<file path="src/rtl/show_number_pkg.sv">
// Shared constants for the multiplexed 7-segment display: default geometry
// and the high-true gfedcba encodings for hex digits 0..F.
package show_number_pkg;

  localparam int DEF_NUM_DIGITS = 4;
  localparam int DEF_CLK_DIV    = 100000;
  localparam int DEF_DEAD       = 2;
  localparam int DEF_ACTIVE_LOW = 1;

  typedef logic [6:0] seg7_t;

  // Index 15 is listed first: F, E, d, C, b, A, 9 .. 0.
  localparam seg7_t [15:0] SEG_HI = {
    7'h71, 7'h79, 7'h5E, 7'h39, 7'h7C, 7'h77, 7'h6F, 7'h7F,
    7'h07, 7'h7D, 7'h6D, 7'h66, 7'h4F, 7'h5B, 7'h06, 7'h3F
  };

endpackage

</file>
<file path="src/rtl/hex_to_7seg.sv">
// Combinational hex nibble to high-true gfedcba segment pattern.
module hex_to_7seg
  import show_number_pkg::*;
(
  input  logic [3:0] hex,
  output logic [6:0] seg
);

  assign seg = SEG_HI[hex];

endmodule

</file>
<file path="src/rtl/show_number_scan.sv">
// Time-multiplexed hex display scanner with frame-synchronous number updates,
// dead-time between digits, leading-zero blanking and selectable polarity.
module show_number_scan
  import show_number_pkg::*;
#(
  parameter int NUM_DIGITS = DEF_NUM_DIGITS,
  parameter int CLK_DIV    = DEF_CLK_DIV,
  parameter int DEAD       = DEF_DEAD,
  parameter int ACTIVE_LOW = DEF_ACTIVE_LOW
) (
  input  logic                    clock,
  input  logic                    reset_n,
  input  logic [4*NUM_DIGITS-1:0] number,
  input  logic [NUM_DIGITS-1:0]   dp,
  input  logic                    load,
  input  logic                    lz_suppress,
  input  logic                    blank,
  output logic [7:0]              ss_out,
  output logic [NUM_DIGITS-1:0]   ss_digit,
  output logic                    frame_done
);

  localparam int PW = (CLK_DIV > 1) ? $clog2(CLK_DIV) : 1;
  localparam int IW = $clog2(NUM_DIGITS);
  localparam logic [PW-1:0] PRESC_MAX = PW'(CLK_DIV - 1);
  localparam logic [PW-1:0] DEAD_CNT  = PW'(DEAD);
  localparam logic [IW-1:0] IDX_MAX   = IW'(NUM_DIGITS - 1);
  // XOR masks that turn high-true patterns into the pin polarity.
  localparam logic [7:0]            SEG_OFF   = (ACTIVE_LOW != 0) ? 8'hFF : 8'h00;
  localparam logic [NUM_DIGITS-1:0] DIGIT_OFF = (ACTIVE_LOW != 0) ? '1 : '0;

  logic [PW-1:0]           presc_reg, presc_next;
  logic [IW-1:0]           idx_reg, idx_next;
  logic                    pending_reg, pending_next;
  logic [4*NUM_DIGITS-1:0] stage_num_reg, stage_num_next;
  logic [NUM_DIGITS-1:0]   stage_dp_reg, stage_dp_next;
  logic [4*NUM_DIGITS-1:0] shadow_num_reg, shadow_num_next;
  logic [NUM_DIGITS-1:0]   shadow_dp_reg, shadow_dp_next;
  logic [7:0]              ss_out_reg, ss_out_next;
  logic [NUM_DIGITS-1:0]   ss_digit_reg, ss_digit_next;

  logic                    slot_wrap;
  logic                    frame_wrap;
  logic [3:0]              cur_nib;
  logic [6:0]              cur_seg;
  logic [NUM_DIGITS-1:0]   suppress;
  logic [NUM_DIGITS-1:0]   digit_hi;
  logic [7:0]              seg_hi;

  assign slot_wrap  = (presc_reg == PRESC_MAX);
  assign frame_wrap = slot_wrap && (idx_reg == IDX_MAX);
  assign cur_nib    = shadow_num_reg[{idx_reg, 2'b00} +: 4];

  hex_to_7seg u_dec (
    .hex (cur_nib),
    .seg (cur_seg)
  );

  // A digit is a leading zero when it and every digit to its left are zero.
  generate
    for (genvar gi = 0; gi < NUM_DIGITS; gi++) begin : g_lz
      if (gi == 0) begin : g_first
        assign suppress[gi] = 1'b0;
      end else begin : g_upper
        assign suppress[gi] = lz_suppress &&
                              (shadow_num_reg[4*NUM_DIGITS-1:4*gi] == '0);
      end
    end
  endgenerate

  always_comb begin
    presc_next      = presc_reg + PW'(1);
    idx_next        = idx_reg;
    pending_next    = pending_reg;
    stage_num_next  = stage_num_reg;
    stage_dp_next   = stage_dp_reg;
    shadow_num_next = shadow_num_reg;
    shadow_dp_next  = shadow_dp_reg;

    if (slot_wrap) begin
      presc_next = '0;
      idx_next   = (idx_reg == IDX_MAX) ? '0 : idx_reg + IW'(1);
    end

    if (frame_wrap && pending_reg) begin
      shadow_num_next = stage_num_reg;
      shadow_dp_next  = stage_dp_reg;
    end

    // A load in the boundary cycle re-arms pending for the following frame.
    if (load) begin
      stage_num_next = number;
      stage_dp_next  = dp;
      pending_next   = 1'b1;
    end else if (frame_wrap) begin
      pending_next = 1'b0;
    end
  end

  always_comb begin
    digit_hi = '0;
    if ((presc_reg >= DEAD_CNT) && !blank && !suppress[idx_reg]) begin
      digit_hi = NUM_DIGITS'(1) << idx_reg;
    end
    seg_hi        = {shadow_dp_reg[idx_reg], cur_seg};
    ss_digit_next = digit_hi ^ DIGIT_OFF;
    ss_out_next   = seg_hi ^ SEG_OFF;
  end

  always_ff @(posedge clock or negedge reset_n) begin
    if (!reset_n) begin
      presc_reg      <= '0;
      idx_reg        <= '0;
      pending_reg    <= 1'b0;
      stage_num_reg  <= '0;
      stage_dp_reg   <= '0;
      shadow_num_reg <= '0;
      shadow_dp_reg  <= '0;
      ss_out_reg     <= SEG_OFF;
      ss_digit_reg   <= DIGIT_OFF;
    end else begin
      presc_reg      <= presc_next;
      idx_reg        <= idx_next;
      pending_reg    <= pending_next;
      stage_num_reg  <= stage_num_next;
      stage_dp_reg   <= stage_dp_next;
      shadow_num_reg <= shadow_num_next;
      shadow_dp_reg  <= shadow_dp_next;
      ss_out_reg     <= ss_out_next;
      ss_digit_reg   <= ss_digit_next;
    end
  end

  assign ss_out     = ss_out_reg;
  assign ss_digit   = ss_digit_reg;
  assign frame_done = frame_wrap;

endmodule

</file>
<file path="config.mk">
export PLATFORM = asap7
export DESIGN_NAME = show_number_scan
export DESIGN_NICKNAME = d
export VERILOG_FILES = /design/src/rtl/show_number_pkg.sv /design/src/rtl/hex_to_7seg.sv /design/src/rtl/show_number_scan.sv
export SDC_FILE = /design/constraint.sdc
export NUM_CORES = 1
export LEC_CHECK = 0
export BUFFER_PORTS_ARGS = -buffer_cell BUFx4_ASAP7_75t_R
export CAP_MARGIN = 25
export CORE_MARGIN = 1
export CORE_UTILIZATION = 50
export CORNER = TC
export DETAILED_ROUTE_END_ITERATION = 16
export PLACE_DENSITY_LB_ADDON = 0.3
export SYNTH_ARGS = -nofsm -noshare
export SYNTH_HDL_FRONTEND = slang
export SYNTH_HIERARCHICAL = 1
export SYNTH_MINIMUM_KEEP_SIZE = 0
export SYNTH_SLANG_ARGS = --single-unit
</file>
<file path="constraint.sdc">
# times in ps, capacitances in fF
create_clock -name clock -period 390 [get_ports clock]
set_input_delay 78 -clock clock [delete_from_list [all_inputs] [get_ports clock]]
set_output_delay 78 -clock clock [all_outputs]
set_load 2 [all_outputs]
</file>
==> results.py, run 1 <==
metrics = {
    "worst_hold_path": {
        "hold_start": "number[1]",
        "min_path_type": "input port to flip-flop",
    },
    "logic_synthesis": {
        "syn_avg_cell_area_sq_um": 0.157,
        "synth.top_cells.by_count": "72 x DFFASRHQNx1, 30 x INVx1, 27 x AO21x1",
        "synth_cell_types": 29,
        "synthFlopType": "DFFASRHQNx1",
        "ys_seq_elements": 72,
        "synthArstFlopShare_pct": 100,
        "synth_largest_area_cell": "DFFASRHQNx1",
        "synth_cells": 325,
        "yosysMostFrequentCell": "DFFASRHQNx1",
        "ys_seq_area_share_pct": 53.5,
        "syn_area_sq_um": 51.0,
        "yosysTopAreaCellShare_pct": 53.5,
        "ys_warn_count": 33,
        "synth_area_leaders": "DFFASRHQNx1 54%, OA21x2 5.0%, AOI21x1 4.8%",
    },
    "drt": {
        "ant_nets": 0,
        "drt_wl_total_um": 792,
        "first_iter_violations": 83,
        "vias_per_cell": 6.15,
        "drc": 0,
        "wl_per_cell_um": 1.51,
        "vias": 3219,
        "dr.pass1.iters": 3,
    },
    "power": {
        "p_per_area_nw_per_um2": 4940,
        "max-vdd-ir-drop_mv": 1.83,
        "p_leak_nw": 48.8,
    },
    "clock_network": {
        "cts-root-buf": "BUFx2",
        "path_clk_slew_ps": 37,
        "cts_resized": 0,
        "numClockSinks": 72,
        "clkLatencyLatePin_ps": 63,
        "cts_buffers": 9,
        "hold_buffers": 0,
        "cts_tree": "built",
        "htreeDepth": 3,
        "cts_buffer_depth": 2,
    },
    "final_layout": {
        "diodes": 0,
        "syn_to_final_growth_pct": 20.7,
        "stdcell_count": 523,
        "layout-drive-gt1-share_pct": 31.6,
        "fin_util_pct": 61.4,
        "nets": 469,
        "final_cell_area_sq_um": 61.6,
        "largest_reg_flops": 17,
    },
    "die": {
        "ios": 38,
        "core_area_sq_um": 100,
        "start_util_pct": 50.8,
        "num_rows": 37,
        "die_h_um": 12.1,
        "die_area_sq_um": 146,
        "die_x_um": 12.1,
    },
    "timing": {
        "hold_viol_final": 0,
        "tightest_slew_ps": 195,
        "skew_ps": 6.46,
        "fmax_mhz": 2650,
        "setup_viol": 0,
        "timing.final.crit_share_pct": 96.7,
        "maxSlewViolCount": 0,
        "relSlewSlack_pct": 39.0,
        "layout_min_cycle_time_ps": 377,
    },
    "setup_path": {
        "crit_type": "flip-flop to output pin",
        "worstPathRequired_ps": 312,
        "start_kind": "flip-flop",
        "critPathMaxFanout": 4,
        "cp-endpoint": "frame_done",
        "rrSetupSlack_ps": 21,
        "startpoint": "presc_reg[0]",
        "reg2reg_to": "ss_out[1]",
        "crit_arrival_ps": 299,
        "worstRegToRegCells": 7,
        "rr_startpoint": "idx_reg[0]",
        "end_kind": "output pin",
    },
    "global_route": {
        "grt.total_usage_pct": 6.96,
        "grt_max_degree": 73,
        "grt_pass1_vias": 3012,
        "grt_pass1_wl_um": 1370,
        "overflow": 0,
    },
    "place": {
        "dpl.cell_count": 494,
        "gp_congestion": 0.530,
        "io_buffers": 37,
        "placed_area_sq_um": 59.0,
        "dp_hpwl_um": 569,
    },
    "status": {
        "status": "finished clean",
    },
    "run": {
        "maxCapViolCount": 0,
    },
}
[per-stage QoR]
step	setup WS [ps]	power (mW)	hold WS, ps	setup TNS (ps)
6_report	12.7	0.304	34.0	0
5_1_grt	-1.54	0.315	27.6	-1.54
4_1_cts	1.08	0.306	32.0	0
3_5_place_dp	31.7	0.185	57.2	0
3_3_place_gp	42.8	0.184	57.1	0
2_1_floorplan	64.5	0.173	51.3	0
[routing by layer]
layer / up-vias / GRT usage [%] / wire length, um
M1: 1262 / - / -
M2: 1790 / 16.3 / 312
M3: 142 / 13.8 / 402
M4: 25 / 2.19 / 61
M5: 0 / 1.90 / 16
M6: 0 / 0 / 0
M7: - / 0 / 0
[where the power goes]
| group | leakage [nW] | switching, mW | total [mW] | internal (mW) |
|---|---|---|---|---|
| Sequential | 11.4 | 0.00523 | 0.152 | 0.147 |
| Combinational | 35.8 | 0.0156 | 0.0272 | 0.0115 |
| Clock | 1.59 | 0.0751 | 0.124 | 0.0493 |
[critical path: stages, from the launching register on]
cell         delay [ps]
DFFASRHQNx1          75
OR5x1                55
OR2x2                29
OR4x1                40
INVx1                12
BUFx4                25
[worst min-delay path by stage]
stage                            end  cells past startpoint  slack, ps
finish              stage_num_reg[1]                      2         34
global route        stage_num_reg[3]                      2         28
CTS                 stage_num_reg[1]                      2         32
detailed placement      presc_reg[0]                      0         57
global placement        presc_reg[0]                      0         57
floorplan                ss_digit[0]                      0         51
[cell usage in the layout (no fill, tap or decap), types with 7 or more instances in the layout]
cell	Yosys	routed
DFFASRHQNx1	72	72
TIEHIx1	1	72
BUFx4	0	37
INVx1	30	30
AO21x1	27	27
OA21x2	25	25
AOI21x1	21	21
NOR2x1	20	20
BUFx3	6	17
AND2x2	15	15
NAND2x1	14	14
OR3x1	13	13
OR4x1	11	11
XOR2x2	10	10
OAI21x1	10	10
BUFx2	10	10
OA211x2	8	8
OR2x2	7	7
[kinds of logic after synthesis]
group	Yosys count	synth area share (%)
xor gates and xnor gates	12	3.77
buffers and inverters	50	5.83
AOI/OAI and AO/OA	93	19.1
adders and majority gates	1	0.257
and+or+nand+nor	96	17.4
DFF	72	53.5
other	1	0.0857
[layout make-up]
class,count,area (sq um)
Clock buffer,12,1.11
Clock inverter,4,0.321
Fill cell,528,38.8
Inverter,32,1.43
Multi-Input combinational cell,202,20.7
Sequential cell,72,27.3
Tap cell,74,2.16
Tie cell,72,3.15
Timing Repair Buffer,55,5.41
[timing repair]
action | 4_1_cts | 5_1_grt
pin swaps | 0 | 2
setup buffers | 3 | 10
endpoints found under the hold margin | 0 | 0
setup endpoints to repair | 1 | 1
(Power assumes the default switching activity.)
==> run 2, diff against run 1 <==
--- a/config.mk
+++ b/config.mk
@@ -5,6 +5,7 @@
 export SDC_FILE = /design/constraint.sdc
 export NUM_CORES = 1
 export LEC_CHECK = 0
+export ABC_AREA = 1
 export BUFFER_PORTS_ARGS = -buffer_cell BUFx4_ASAP7_75t_R
 export CAP_MARGIN = 25
 export CORE_MARGIN = 1
==> results.py, run 2 <==
metrics = {
    "die": {
        "core_area_sq_um": 119,
        "ios": 38,
        "start_util_pct": 51.5,
        "die_area_sq_um": 171,
        "die_h_um": 13.1,
        "die_x_um": 13.1,
        "num_rows": 40,
    },
    "setup_path": {
        "critical-path-top-delay-family": "simple AND/OR/NAND/NOR gates",
        "end_kind": "output pin",
        "slowest_stage": "DFFASRHQNx1",
        "crit_arrival_ps": 292,
        "worstPathRequired_ps": 312,
        "path_cells": "NOR3x2, NAND2x2, NOR3x1, AND2x2, BUFx4",
        "critical_path_buf_inv_count": 1,
        "critPathMaxFanout": 5,
        "start_kind": "flip-flop",
        "crit_type": "flip-flop to output pin",
        "cpPeakStageDelay_ps": 89,
    },
    "timing": {
        "skew_ps": 3.87,
        "timing.final.crit_share_pct": 94.8,
        "layout_min_cycle_time_ps": 370,
        "relSlewSlack_pct": 42.4,
        "tightest_slew_ps": 184,
        "maxSlewViolCount": 0,
        "fmax_mhz": 2700,
        "tns_ps": 0,
        "hold_viol_final": 0,
        "setup_viol": 0,
        "rsz0062_at_grt": "false",
    },
    "clock_network": {
        "numClockSinks": 72,
        "cts_buffer_depth": 2,
        "cts_buffers": 9,
        "path_clk_slew_ps": 22,
        "cts-root-buf": "BUFx4",
        "htreeDepth": 3,
        "cts_setup_buffers": 0,
        "cts_tree": "built",
        "clkLatencyLatePin_ps": 61,
        "hold_buffers": 0,
        "cts_resized": 0,
    },
    "final_layout": {
        "largest_reg_flops": 17,
        "n_fill_cell": 643,
        "diodes": 0,
        "layout_common_cells": "74 x INVx1, 72 x DFFASRHQNx1, 72 x TIEHIx1, 46 x BUFx4, 40 x NOR2x1",
        "syn_to_final_growth_pct": 14.4,
        "layout-drive-gt1-share_pct": 23.5,
        "nets": 534,
        "final_common_cell": "INVx1",
        "final_cell_area_sq_um": 70.2,
    },
    "drt": {
        "vias": 3506,
        "first_iter_violations": 91,
        "wl_per_cell_um": 1.41,
        "drt_wl_total_um": 838,
        "ant_nets": 0,
        "dr.pass1.iters": 3,
        "drc": 0,
        "vias_per_cell": 5.90,
    },
    "logic_synthesis": {
        "synth_comb_area_leader": "simple AND/OR/NAND/NOR gates",
        "synth.top_cells.by_count": "74 x INVx1, 72 x DFFASRHQNx1, 40 x NOR2x1",
        "synth-adder-area-share_pct": 0,
        "synth_area_leaders": "DFFASRHQNx1 45%, AOI21x1 5.9%, NOR2x1 5.7%",
        "synthArstFlopShare_pct": 100,
        "synth_largest_area_cell": "DFFASRHQNx1",
        "yosysTopAreaCellShare_pct": 44.5,
        "ys_seq_area_share_pct": 44.5,
        "synth_cell_types": 37,
        "syn_area_sq_um": 61.3,
        "yosys.area_share.simple_pct": 27.3,
        "ys_seq_elements": 72,
        "synthFlopType": "DFFASRHQNx1",
        "synth_cells": 403,
        "synthXorXnorAreaFrac_pct": 2.62,
        "yosysMostFrequentCell": "INVx1",
        "ys_warn_count": 33,
        "syn_avg_cell_area_sq_um": 0.152,
        "synth_compound_area_share_pct": 14.7,
    },
    "place": {
        "io_buffers": 37,
        "gp_congestion": 0.569,
        "placed_area_sq_um": 68.3,
        "dp_hpwl_um": 646,
    },
    "global_route": {
        "grt_pass1_wl_um": 1500,
        "grt_pass1_vias": 3383,
        "overflow": 0,
        "grt_max_degree": 73,
        "grt.total_usage_pct": 6.72,
    },
    "worst_hold_path": {
        "min_path_type": "input port to flip-flop",
    },
    "status": {
        "status": "finished clean",
    },
    "power": {
        "p_leak_nw": 54.1,
        "p_per_area_nw_per_um2": 4850,
        "max-vdd-ir-drop_mv": 2.19,
        "total_power_mw": 0.340,
    },
    "run": {
        "maxCapViolCount": 0,
    },
}
[run 2: changes by cell type after synthesis, sizes merged, moves of 4 or more]
| cell | before | now |
|---|---|---|
| INV | 32 | 82 |
| NOR2 | 20 | 63 |
| OA21 | 25 | 0 |
| NOR3 | 1 | 24 |
| OR3 | 13 | 2 |
| AOI21 | 21 | 31 |
| OR4 | 11 | 1 |
| OA211 | 8 | 0 |
| AND3 | 5 | 11 |
| NAND3 | 1 | 7 |
| OR2 | 7 | 1 |
| AO22 | 0 | 4 |
[run 2: final timing paths]
check | from | endpoint | slack, ps | cells after the start
max in group asynchronous | reset_n | ss_out[7] | 250 | 1
min in group asynchronous | reset_n | presc_reg[14] | 43 | 1
max | presc_reg[4] | frame_done | 20 | 5
min | number[0] | stage_num_reg[0] | 41 | 2
min reg2reg | presc_reg[0] | presc_reg[0] | 60 | 0
max reg2reg | idx_reg[0] | ss_out[6] | 33 | 9
[run 2: logic make-up after synthesis]
group	after synthesis
AO/OA/AOI/OAI	82
XOR/XNOR	10
buffers and inverters	100
flip-flops	72
other	1
AND/OR/NAND/NOR	138
[run 2: per-layer routing]
layer | part of all wire (%) | vias up | routed length, um | GRT usage (%)
M7 | 0 | - | 0 | 0
M6 | 0 | 0 | 0 | 0
M5 | 4.2 | 0 | 35 | 2.83
M4 | 7.8 | 31 | 65 | 2.21
M3 | 48 | 141 | 401 | 13.0
M2 | 40 | 1939 | 335 | 15.1
M1 | - | 1395 | - | -
[run 2: per-stage QoR]
stage                     util (%)  instances  setup WS (ps)  hold slack [ps]
after floorplan                  -        474           86.6             51.3
after global placement        57.4        578           51.2             56.9
after detailed placement      57.4        578           40.0             56.6
after CTS                     59.0        594           18.8             38.5
after global routing          59.0        594           9.71             34.7
final                         59.0        594           20.2             40.6
[run 2: power breakdown]
part	switching [mW]	leakage (nW)	internal, mW
Clock	0.0724	2.38	0.0858
Combinational	0.0186	40.3	0.0118
Sequential	0.00404	11.4	0.148
Total	0.0950	54.1	0.245
[run 2: cell type report]
| cell class | count | area [sq um] | share of cell area, % |
|---|---|---|---|
| flip-flops and latches | 72 | 27.3 | 38.9 |
| well taps | 80 | 2.33 | 3.32 |
| clock inverters | 1 | 0.0729 | 0.104 |
| tie cells | 72 | 3.15 | 4.49 |
| inverters | 82 | 3.85 | 5.49 |
| clock buffers | 15 | 1.82 | 2.60 |
| multi-input cells | 230 | 27.4 | 39.0 |
| repair buffers | 42 | 4.27 | 6.09 |
